### src/rtl/adapter_bus_arbiter.sv
// Round-robin arbiter sharing one width-to-bus adapter among NREQ message producers.
// Optional per-requester message counters are enabled with `define ADAPTER_ARB_STATS_EN.
module adapter_bus_arbiter #(
  parameter int unsigned NREQ  = 4,
  parameter int unsigned width = 128,
  localparam int unsigned IDW  = $clog2(NREQ)
) (
  input  logic                    CLK,
  input  logic                    nRST,
  input  logic [NREQ-1:0]         req_pend,
  input  logic [NREQ-1:0]         req_enq__ENA,
  output logic [NREQ-1:0]         req_enq__RDY,
  input  logic [NREQ*width-1:0]   req_enq_v,
  input  logic [NREQ*16-1:0]      req_enq_size,
  output logic                    ad_enq__ENA,
  input  logic                    ad_enq__RDY,
  output logic [width-1:0]        ad_enq_v,
  output logic [15:0]             ad_enq_size,
  input  logic                    ad_last_beat,
  output logic [IDW-1:0]          owner,
  output logic                    owner_vld
`ifdef ADAPTER_ARB_STATS_EN
  ,
  input  logic [IDW-1:0]          stat_sel,
  output logic [31:0]             stat_cnt
`endif
);

  typedef enum logic [1:0] {StIdle, StIssue, StDrain} arbState_e;

  arbState_e        stateQ, stateD;
  logic [IDW-1:0]   ownerQ, ownerD;
  logic [IDW-1:0]   rrPtrQ, rrPtrD;
  logic [IDW-1:0]   pick;
  logic [IDW-1:0]   scanIdx;
  logic [IDW-1:0]   ownerInc;
  logic             anyPend;
  logic             ownerPend;
  logic             ownerEna;
  logic [width-1:0] ownerData;
  logic [15:0]      ownerSize;
  logic             handshake;

  // Scan downward so the candidate closest to rrPtrQ is the last one written.
  always_comb begin
    anyPend = 1'b0;
    pick    = '0;
    scanIdx = '0;
    for (int k = int'(NREQ) - 1; k >= 0; k--) begin
      scanIdx = IDW'((int'(rrPtrQ) + k) % int'(NREQ));
      for (int i = 0; i < int'(NREQ); i++) begin
        if (scanIdx == IDW'(i) && req_pend[i]) begin
          pick    = IDW'(i);
          anyPend = 1'b1;
        end
      end
    end
  end

  always_comb begin
    ownerPend = 1'b0;
    ownerEna  = 1'b0;
    ownerData = '0;
    ownerSize = '0;
    for (int i = 0; i < int'(NREQ); i++) begin
      if (ownerQ == IDW'(i)) begin
        ownerPend = req_pend[i];
        ownerEna  = req_enq__ENA[i];
        ownerData = req_enq_v[i*width +: width];
        ownerSize = req_enq_size[i*16 +: 16];
      end
    end
  end

  always_comb begin
    req_enq__RDY = '0;
    for (int i = 0; i < int'(NREQ); i++) begin
      req_enq__RDY[i] = (stateQ == StIssue) && (ownerQ == IDW'(i)) && ad_enq__RDY;
    end
  end

  assign handshake = (stateQ == StIssue) && ownerEna && ad_enq__RDY;
  assign ownerInc  = (ownerQ == IDW'(NREQ - 1)) ? '0 : ownerQ + 1'b1;

  always_comb begin
    stateD      = stateQ;
    ownerD      = ownerQ;
    rrPtrD      = rrPtrQ;
    ad_enq__ENA = 1'b0;
    ad_enq_v    = '0;
    ad_enq_size = '0;
    unique case (stateQ)
      StIdle: begin
        if (anyPend) begin
          ownerD = pick;
          stateD = StIssue;
        end
      end
      StIssue: begin
        ad_enq__ENA = handshake;
        if (handshake) begin
          ad_enq_v    = ownerData;
          ad_enq_size = ownerSize;
          // A zero-length message produces no beats, so there is nothing to drain.
          if (ownerSize == 16'd0) begin
            stateD = StIdle;
            rrPtrD = ownerInc;
          end else begin
            stateD = StDrain;
          end
        end else if (!ownerPend) begin
          stateD = StIdle;
          rrPtrD = ownerInc;
        end
      end
      StDrain: begin
        if (ad_last_beat) begin
          stateD = StIdle;
          rrPtrD = ownerInc;
        end
      end
      default: stateD = StIdle;
    endcase
  end

  always_ff @(posedge CLK or negedge nRST) begin
    if (!nRST) begin
      stateQ <= StIdle;
      ownerQ <= '0;
      rrPtrQ <= '0;
    end else begin
      stateQ <= stateD;
      ownerQ <= ownerD;
      rrPtrQ <= rrPtrD;
    end
  end

  assign owner     = ownerQ;
  assign owner_vld = (stateQ != StIdle);

`ifdef ADAPTER_ARB_STATS_EN
  logic [31:0] statCntQ [NREQ];

  always_ff @(posedge CLK or negedge nRST) begin
    if (!nRST) begin
      for (int i = 0; i < int'(NREQ); i++) statCntQ[i] <= '0;
    end else if (handshake) begin
      for (int i = 0; i < int'(NREQ); i++) begin
        if (ownerQ == IDW'(i) && statCntQ[i] != '1) statCntQ[i] <= statCntQ[i] + 32'd1;
      end
    end
  end

  always_comb begin
    stat_cnt = '0;
    for (int i = 0; i < int'(NREQ); i++) begin
      if (stat_sel == IDW'(i)) stat_cnt = statCntQ[i];
    end
  end
`endif

endmodule

### config.mk
export PLATFORM = ihp-sg13g2
export DESIGN_NAME = adapter_bus_arbiter
export DESIGN_NICKNAME = d
export VERILOG_FILES = /design/src/rtl/adapter_bus_arbiter.sv
export SDC_FILE = /design/constraint.sdc
export NUM_CORES = 1
export LEC_CHECK = 0
export BUFFER_PORTS_ARGS = -buffer_cell sg13g2_buf_4
export CAP_MARGIN = 25
export CORE_AREA = 25 25 226 229
export CTS_BUF_LIST = sg13g2_buf_16
export CTS_CLUSTER_DIAMETER = 150
export DETAILED_ROUTE_END_ITERATION = 12
export DIE_AREA = 0 0 251 254
export GPL_ROUTABILITY_DRIVEN = 0
export PLACE_DENSITY = 0.52
export SYNTH_ARGS = -nofsm -noshare
export SYNTH_HDL_FRONTEND = slang
export SYNTH_SLANG_ARGS = --single-unit
### constraint.sdc
create_clock -name CLK -period 1.6 [get_ports CLK]
set_clock_uncertainty 0.1 [all_clocks]
set_input_delay 0.32 -clock CLK [delete_from_list [all_inputs] [get_ports CLK]]
set_output_delay 0.32 -clock CLK [all_outputs]
set_load 0.01 [all_outputs]
Word level (Yosys, flattened, before mapping)
Cells that the tools add are included.
Cells by class
  add/subtract/negate cells: 4
  equality and inequality tests: 21
  shifts and indexed selects: 0
  multipliers: 0
  divide/modulo/power cells: 0
  bitwise gates (word level): 0
  multiplexer cells: 64
  reductions and logical operators: 38
  $lt $le $gt $ge: 0
Operators with widths (count)
  128-bit two-way mux: 6
  16-bit two-way mux: 6
  2-bit two-way mux: 24
  1-bit logical AND: 26
  1-bit two-way mux: 26
  2-bit equality test, second input constant: 11
  16-bit logical NOT: 1
  2-bit by 1-bit equality test with 1-bit output, second input constant: 6
  2-bit logical NOT: 6
  2-bit one-hot mux with 3 select lines: 1
  2-bit by 1-bit adder with 2-bit output, second input constant: 2
  2-bit adder, second input constant: 2
  2-bit != test, second input constant: 2
  2-bit one-hot mux with 2 select lines: 1
  4-bit AND reduction: 1
  2-bit nonzero test: 2
  3-bit by 2-bit != test with 1-bit output, second input constant: 1
  3-bit != test, second input constant: 1
  3-bit AND reduction: 1
  2-bit AND reduction: 1
Word-level totals
  memories: 0
  word-level logic and storage cells: 130
  memory bits (read-only): 0
  bits in writable memories: 0
  output and inout bits: 152
  register bits: 6
  bits of input ports: 588
  latch bits: 0

Longest topological paths before layout
Gate-level depths: netlist of run 1.
  depth after elaboration: 21
  gate-level depth with buffers: 8
  mapped depth without buffers: 5

Least setup slack after synthesis of run 1
Ideal clock, no wire load.
  path kind: flip-flop to output port
  from: reg ownerQ[0], in the netlist owner[0]
  to: out ad_enq_v[101]
  path slack: -28 ps
  stages on the path, launching flop included: 6
  path buffers: 3
  required time: 1180 ps
  data arrival time: 1208 ps
  cell sequence: dfrbpq_1 > buf_16 > buf_2 > buf_1 > mux4_1 > and2_1
Between the ends
  longest elaborated chain between the ends: 9
  elaborated cells on any way between the ends: 16
  those cells by class: eq/ne: 3; mux: 10; reduce/logical: 3
Ends and longest elaborated chain
  start: declaration: line 32  | logic [IDW-1:0] ownerQ, ownerD;
  start signal: assignment: line 133  | ownerQ <= ownerD;
  2-bit logical NOT: line 66  | if (ownerQ == IDW'(i)) begin
  1-bit two-way mux (4 in a row): line 66
  1-bit logical AND (2 in a row): line 82  | assign handshake = (stateQ == StIssue) && ownerEna && ad_enq__RDY;
  128-bit two-way mux (*): line 101  | if (handshake) begin
  128-bit two-way mux (*): line 92  | unique case (stateQ)
  end: declaration: line 17  | output logic [width-1:0] ad_enq_v,
Every way passes the cells marked *; elsewhere a longest branch is shown, timed or not.

Final worst setup path of run 1
  from: reg ownerQ[1], in the netlist owner[1]
  to: out ad_enq_v[96]
The elaborated chain is that of the path after synthesis.

==> impl_metrics.csv, run 1 <==
group,metric,value,unit
logic_synthesis,synthFlopType,"dfrbpq_1",
setup_path,cp-end-kind,"output pin",
job,drv_cap,0,
logic_synthesis,ys_ff_latch,6,
min_path,hold_path_class,"reg -> reg",
logic_synthesis,synth_top_area_share,67.7,%
setup_path,crit_path_end,"ad_enq_v[96]",
clock_network,hold_buffers,0,
floorplan,die_y,254,um
clock_network,ctsHtreeMaxLevel,1,
timing,fin_crit,1680,ps
timing,fin_crit_sh,105,%
setup_path,worst_r2r_path_depth,7,
placement,port_buffers,739,
setup_path,rr_endpoint,"rrPtrQ[0]",
finish,nets,1785,
timing,finalSetupViolations,112,
floorplan,die_area,63800,um2
logic_synthesis,ys_seq_area_share,3.58,%
global_routing,grt_pass1_vias,7861,
finish,multiInputGateArea,7370,um2
logic_synthesis,synth_cell_types,27,
clock_network,cts_num_sinks,6,
clock_network,clk_pin_slew,20,ps
finish,drive_above_1_share,71.0,%
route,drt_first_iter_violations,293,
route,wire_per_inst,54.2,um
power,p_total,0.0105,W
clock_network,cts_made_buffers,3,
setup_path,arrival,1260,ps
setup_path,slowest_stage,"mux4_1",
setup_path,slowest_delay,220,ps
timing,layout_setup_ws,-77.0,ps
floorplan,dieWidth,251,um
timing,fmax,0.596,GHz
setup_path,worstSetupPathType,"reg -> out",
run_status,violations,"negative setup slack",
setup_path,r2r-start,"owner[1]",
finish,fillers,2285,
floorplan,tapCellCount,0,
setup_path,start_kind,"flip-flop",
power,powerDensity,497,nW/um2
floorplan,initial_core_util,20.5,%
timing,max_slew_margin,92.4,%
timing,drv_fanout,0,
timing,hold_ws,227,ps
finish,diodes,0,
route,drc_errors,0,
finish,areaGrowthSynthToFinish,156,%
timing,rsz0062_at_grt,"yes",
global_routing,antenna_found_initial,0,
logic_synthesis,synth.most_common_cell,"mux4_1",
global_routing,grt_util_metal4,0.793,%
route,ant_nets,0,
clock_network,clock_path_buffers,2,
power,vdd.ir_drop.worst,7050,uV
setup_path,worst_path_most_repeated_cell,"buf_8",
setup_path,cp_top_family,"buffers and inverters",
logic_synthesis,synth_largest_area_cell,"mux4_1",
setup_path,crit_start,"owner[1]",
global_routing,grt_pass1_wl,83000,um
global_routing,use_metal2,29.2,%
power,leakagePower,1470,nW
setup_path,r2r_slack,60,ps
setup_path,crit_buf_inv,5,
logic_synthesis,syn_area,8210,um2
floorplan,ioPinCount,740,
logic_synthesis,synth_cells,394,
logic_synthesis,yosysWarnings,1,
route,via_per_inst,5.59,
logic_synthesis,yosys-top-cells-area,"mux4_1 68%, and2_1 16%, dfrbpq_1 3.6%, buf_2 2.4%, buf_1 2.4%",
timing,finalHoldViolCount,0,
logic_synthesis,synthTopCellsByCount,"146 x mux4_1, 144 x and2_1, 27 x buf_1, 22 x buf_2",
global_routing,grt-busiest-layer,"Metal2",
placement,pre_cts_ws,-94.9,ps
route,wl,64800,um
clock_network,clock_latency,120,ps
global_routing,grt-ovfl-total,0,
clock_network,root_buffer,"buf_16",
setup_path,path_cells,"buf_8 > mux4_1 > and3_2 > buf_8 > buf_8 > buf_8 > and2_1 > buf_4",
global_routing,gr-usage-metal3,21.9,%
route,drtPass1Iterations,4,
global_routing,grt_max_degree,9,
setup_path,worstPathRequired,1180,ps
setup_path,crit_fanout,7,
finish,regArea,298,um2
placement,hpwl,61300,um
run_status,outcome,"finished, violations left",
clock_network,cts_tree,"done",
timing,tightest_slew,190,ps
setup_path,path_depth,8,
floorplan,core_area,40100,um2
global_routing,grt_usage,12.8,%
timing,final_max_slew_viol_count,0,
route,via_count,6686,
logic_synthesis,avgSynthCellArea,20.8,um2
logic_synthesis,synth_fp_nets,982,
floorplan,rows,53,
## repair_timing
action	CTS	global route
setup buffers	1	8
gates resized for setup	71	74
pin swaps	2	4
gates cloned	0	0
setup endpoints to repair	146	145
## cells by family (layout without fill, tap and decap cells)
family / after synthesis / after routing / share of synthesized area (%)
simple gates: 170 / 170 / 19.2
flops: 6 / 6 / 3.58
compound gates: 8 / 8 / 0.971
mux: 151 / 151 / 68.8
xor+xnor: 1 / 1 / 0.177
buf+inv: 58 / 859 / 7.20
## final cells by class
class | count | share of cell area, %
repair buffers | 852 | 62.8
inverters | 4 | 0.103
multi-input cells | 330 | 35.0
flip-flops and latches | 6 | 1.41
clock buffers | 3 | 0.646
## worst min path at each step
stage | start | end | cells past startpoint | slack (ps)
after detailed placement | rrPtrQ[0] | rrPtrQ[0] | 1 | 210
after floorplan | stateQ[1] | stateQ[1] | 2 | 200
after global routing | rrPtrQ[0] | rrPtrQ[0] | 1 | 250
after CTS | rrPtrQ[0] | rrPtrQ[0] | 1 | 220
final | stateQ[1] | stateQ[1] | 2 | 230
after global placement | stateQ[1] | stateQ[1] | 2 | 210
## power by group
group          total (W)  switching, W  internal [W]
clock           0.000330     0.0000569      0.000272
sequential      0.000373     0.0000562      0.000317
combinational    0.00975       0.00316       0.00659
total             0.0105       0.00328       0.00718
## flip-flops by register name (all words and copies together), names as in the netlist
register / count
owner: 2
stateQ: 2
rrPtrQ: 2
## metrics by stage
stage          utilization (%)  instances  instance area (um2)  TNS (ps)
2_1_floorplan                -        394                 8210      -563
3_3_place_gp              49.3       1184                19800     -6860
3_5_place_dp              49.3       1184                19800     -6080
4_1_cts                   50.8       1188                20400     -9580
5_1_grt                   52.5       1195                21000    -15100
6_report                  52.5       1195                21000     -4980
## per-layer routing
layer | vias up | share of wire [%] | wire length, um
Metal1 | 3367 | - | -
Metal5 | - | 0.22 | 141
Metal3 | 85 | 47 | 30500
Metal2 | 3230 | 51 | 32900
Metal4 | 4 | 2.0 | 1330
## cells in the final DEF (no fill, tap or decap)
master / instances
buf_1: 35
and3_2: 1
dfrbpq_2: 2
nor4_1: 2
nand2b_1: 2
mux2_1: 5
buf_4: 693
nand3_1: 1
nand2_1: 3
xor2_1: 1
a22oi_1: 1
inv_1: 4
nand3b_1: 2
a21oi_1: 4
nand4_1: 1
and2_1: 121
buf_8: 88
nor2b_1: 2
dfrbpq_1: 4
nor2_1: 6
mux4_1: 146
nor4_2: 3
o21ai_1: 2
buf_2: 22
and2_2: 23
nor3_1: 2
or2_1: 1
a221oi_1: 1
buf_16: 17
## worst min-delay path, cell delays in order, from the launching register on
cell and delay [ps]:
dfrbpq_1 190, nand2b_1 50, o21ai_1 50
Note: power is estimated with default switching activity, not from simulation.
==> run 2: changes to the inputs <==
- RECOVER_POWER: default -> 50
==> impl_metrics.csv, run 2 (synthesized netlist as in run 1, its figures left out) <==
group,metric,value,unit
placement,hpwl,61300,um
route,wl_metal3,30500,um
power,power.switching,0.00328,W
finish,drive_above_1_share,71.0,%
timing,fin_crit,1680,ps
floorplan,rows,53,
route,wire_per_inst,54.2,um
timing,layout_setup_ws,-77.0,ps
power,vdd.ir_drop.worst,7050,uV
finish,layout_commonest_cell,"buf_4",
power,intPower,0.00717,W
route,drt_first_iter_violations,296,
finish,areaGrowthSynthToFinish,156,%
setup_path,start_kind,"flip-flop",
setup_path,arrival,1260,ps
finish,multiInputGateArea,7370,um2
finish,diodes,0,
job,drv_cap,0,
setup_path,crit_fanout,7,
route,drc_errors,0,
power,p_comb_share,93.3,%
power,p_total,0.0105,W
power,clkPwrFrac,3.2,%
floorplan,dieWidth,251,um
floorplan,die_area,63800,um2
setup_path,cp-end-kind,"output pin",
route,ant_nets,0,
route,wl_metal4,1530,um
route,via_count,6693,
clock_network,cts_tree,"done",
global_routing,antenna_found_initial,0,
global_routing,grt_max_degree,9,
global_routing,grt_pass1_wl,83000,um
route,via_per_inst,5.60,
clock_network,cts_num_sinks,6,
timing,finalSetupViolations,112,
clock_network,ctsHtreeMaxLevel,1,
clock_network,hold_buffers,0,
power,leakagePower,1470,nW
run_status,violations,"negative setup slack",
clock_network,clock_path_buffers,2,
timing,tightest_slew,190,ps
route,drt-metal2-wl,32600,um
finish,fillers,2286,
placement,pre_cts_ws,-94.9,ps
setup_path,worstSetupPathType,"reg -> out",
floorplan,tapCellCount,0,
finish,nets,1785,
timing,final_max_slew_viol_count,0,
timing,drv_fanout,0,
global_routing,grt_usage,12.8,%
route,drtPass1Iterations,4,
timing,rsz0062_at_grt,"yes",
timing,finalHoldViolCount,0,
clock_network,clock_latency,120,ps
timing,hold_ws,227,ps
clock_network,cts_made_buffers,3,
timing,fmax,0.596,GHz
timing,fin_crit_sh,105,%
run_status,outcome,"finished, violations left",
placement,port_buffers,739,
floorplan,ioPinCount,740,
finish,final_cell_mix,"692 x buf_4, 146 x mux4_1, 121 x and2_1",
clock_network,root_buffer,"buf_16",
setup_path,worstPathRequired,1180,ps
power,switching_share,31.3,%
min_path,hold_path_class,"reg -> reg",
finish,final_util,52.5,%
floorplan,initial_core_util,20.5,%
floorplan,die_y,254,um
clock_network,clk_pin_slew,20,ps
power,powerDensity,497,nW/um2
power,p_seq_share,3.6,%
floorplan,core_area,40100,um2
finish,regArea,298,um2
global_routing,grt_pass1_vias,7861,
timing,max_slew_margin,92.4,%
global_routing,grt-ovfl-total,0,
route,wl,64800,um
[run 2: final timing paths]
path                                start      endpoint  cells after the start  slack [ps]
worst min register to register  stateQ[1]     stateQ[1]                      2         230
worst min-delay path            stateQ[1]     stateQ[1]                      2         230
worst max-delay path             owner[1]  ad_enq_v[96]                      8         -80
max in group asynchronous            nRST      owner[0]                      1         960
worst max register to register   owner[1]     rrPtrQ[0]                      7          60
min in group asynchronous            nRST      owner[1]                      1         420
[run 2: area by class of cell]
| cell class | instances | share of cell area (%) |
|---|---|---|
| Clock buffer | 3 | 0.647 |
| Inverter | 4 | 0.103 |
| Multi-Input combinational cell | 330 | 35.0 |
| Sequential cell | 6 | 1.41 |
| Timing Repair Buffer | 852 | 62.8 |
[run 2: timing repair]
item / in CTS / in global routing
gates resized for setup: 71 / 74
endpoints found under the setup margin: 146 / 145
setup buffers: 1 / 8
pin swaps: 2 / 4
[run 2: power by group through the flow]
stage               clock, W  sequential (W)  combinational (W)
floorplan                  0        0.000345            0.00574
global placement           0        0.000363            0.00904
detailed placement         0        0.000363            0.00901
CTS                 0.000333        0.000372            0.00937
global route        0.000338        0.000381             0.0102
finish              0.000330        0.000373            0.00975
[run 2: metrics by stage]
stage	instance area (um2)	cells	setup TNS, ps
after global placement	19800	1184	-6860
after detailed placement	19800	1184	-6080
after CTS	20400	1188	-9580
after floorplan	8210	394	-563
after global routing	21000	1195	-15100
final	21000	1195	-4980
[run 2: worst max-delay path, stage by stage (launching register included)]
cell	delay, ps
dfrbpq_2	190
buf_8	80
mux4_1	220
and3_2	170
buf_8	110
buf_8	90
buf_8	80
and2_1	90
buf_4	100
[run 2: per-layer routing]
layer / track usage [%] / vias up / part of all wire [%]
Metal5: 0.0439 / - / 0.22
Metal4: 0.793 / 4 / 2.4
Metal1: - / 3367 / -
Metal3: 21.9 / 93 / 47
Metal2: 29.2 / 3229 / 50
==> run 3: changes to the inputs <==
- SKIP_CTS_REPAIR_TIMING: default -> 1
==> impl_metrics.csv, run 3 (synthesized netlist as in run 1, its figures left out) <==
group,metric,value,unit
setup_path,cp-end-kind,"output pin",
min_path,hp-start,"rrPtrQ[0]",
timing,layout_setup_ws,-71.9,ps
setup_path,slowest_delay,220,ps
route,drc_errors,0,
clock_network,root_buffer,"buf_16",
global_routing,grt_pass1_vias,7848,
placement,port_buffers,739,
timing,fin_crit_sh,104,%
finish,diodes,0,
finish,stdcell_count,1191,
setup_path,worstSetupPathType,"reg -> out",
route,wire_per_inst,54.3,um
finish,nets,1781,
finish,final_cell_mix,"705 x buf_4, 146 x mux4_1, 124 x and2_1",
timing,final_max_slew_viol_count,0,
floorplan,rows,53,
power,powerDensity,495,nW/um2
timing,max_slew_margin,92.4,%
route,ant_nets,0,
floorplan,die_area,63800,um2
setup_path,worstPathRequired,1180,ps
global_routing,grt_pass1_wl,82800,um
timing,fin_crit,1670,ps
floorplan,tapCellCount,0,
floorplan,ioPinCount,740,
min_path,min_path_cells,1,
clock_network,cts_tree,"done",
setup_path,start_kind,"flip-flop",
route,drtPass1Iterations,4,
setup_path,worst_path_most_repeated_cell,"buf_8",
global_routing,antenna_found_initial,0,
placement,hpwl,61300,um
power,p_total,0.0103,W
floorplan,dieWidth,251,um
setup_path,cp_top_family,"buffers and inverters",
setup_path,r2r_slack,0,ps
power,vdd.ir_drop.worst,11500,uV
clock_network,clock_latency,120,ps
global_routing,grt_max_degree,9,
finish,layout_commonest_cell,"buf_4",
run_status,outcome,"finished, violations left",
clock_network,clk_pin_slew,20,ps
placement,dp_cells,1184,
clock_network,cts_num_sinks,6,
finish,final_util,51.9,%
timing,fmax,0.598,GHz
route,wl,64700,um
setup_path,path_cells,"buf_4 > buf_4 > buf_8 > buf_8 > buf_8 > mux4_1 > and2_2 > buf_8",
min_path,hold_path_class,"reg -> reg",
finish,drive_above_1_share,70.9,%
route,via_count,6695,
floorplan,die_y,254,um
run_status,violations,"negative setup slack",
setup_path,arrival,1250,ps
timing,hold_ws,215,ps
route,via_per_inst,5.62,
floorplan,core_area,40100,um2
timing,drv_fanout,0,
floorplan,initial_core_util,20.5,%
setup_path,crit_buf_inv,6,
timing,finalHoldViolCount,0,
setup_path,crit_fanout,8,
setup_path,slowest_stage,"mux4_1",
setup_path,r2r-start,"owner[1]",
job,drv_cap,0,
clock_network,ctsHtreeMaxLevel,1,
global_routing,grt_usage,12.8,%
power,leakagePower,1470,nW
route,drt_first_iter_violations,325,
setup_path,rr_endpoint,"rrPtrQ[1]",
timing,fin_setup_tns,-4450,ps
timing,finalSetupViolations,108,
clock_network,cts_made_buffers,3,
finish,areaGrowthSynthToFinish,153,%
timing,rsz0062_at_grt,"yes",
global_routing,grt-ovfl-total,0,
setup_path,worst_r2r_path_depth,7,
clock_network,clock_path_buffers,2,
timing,tightest_slew,190,ps
min_path,hold-path-endpoint,"rrPtrQ[0]",
finish,fillers,2309,
-- run 3: cell types whose count changed in the layout (fill, tap and decap cells not counted), sizes merged --
cell,before,now
buf,855,851
-- run 3: worst register-to-register path, stage by stage (launching register included) --
cell      delay (ps)
dfrbpq_2         200
buf_8             80
buf_2            100
mux4_1           260
nor4_2           190
nand4_1          170
a22oi_1          190
mux2_1           200
-- run 3: where the power goes --
group / total [W] / internal, W / switching [W]
registers: 0.000371 / 0.000317 / 0.0000543
clock network: 0.000330 / 0.000272 / 0.0000574
logic: 0.00960 / 0.00646 / 0.00315
-- run 3: cell type report --
cell class | count | area (um2) | area share (%)
flip-flops and latches | 6 | 298 | 1.43
inverters | 4 | 21.8 | 0.105
multi-input cells | 330 | 7360 | 35.4
repair buffers | 848 | 13000 | 62.4
clock buffers | 3 | 136 | 0.654
-- run 3: stage by stage --
stage          instance area, um2  setup WS [ps]
4_1_cts                     19900           -179
3_5_place_dp                19800          -94.9
2_1_floorplan                8210          -28.2
6_report                    20800          -71.9
3_3_place_gp                19800          -97.0
5_1_grt                     20800           -134
-- run 3: worst max-delay path by stage --
stage	start	depth (start not counted)	slack (ps)	to
floorplan	owner[0]	5	-30	ad_enq_v[101]
global placement	owner[1]	7	-100	rrPtrQ[1]
detailed placement	req_enq__ENA[1]	7	-90	ad_enq_v[56]
CTS	owner[1]	8	-180	ad_enq_v[41]
global route	owner[1]	8	-130	ad_enq_v[45]
finish	owner[1]	8	-70	ad_enq_v[45]
-- run 3: routing by layer --
metal	up-vias	routed length (um)	global-route usage, %
Metal5	-	143	0.0439
Metal4	6	1280	0.793
Metal1	3355	-	-
Metal2	3260	32700	29.1
Metal3	74	30500	21.9
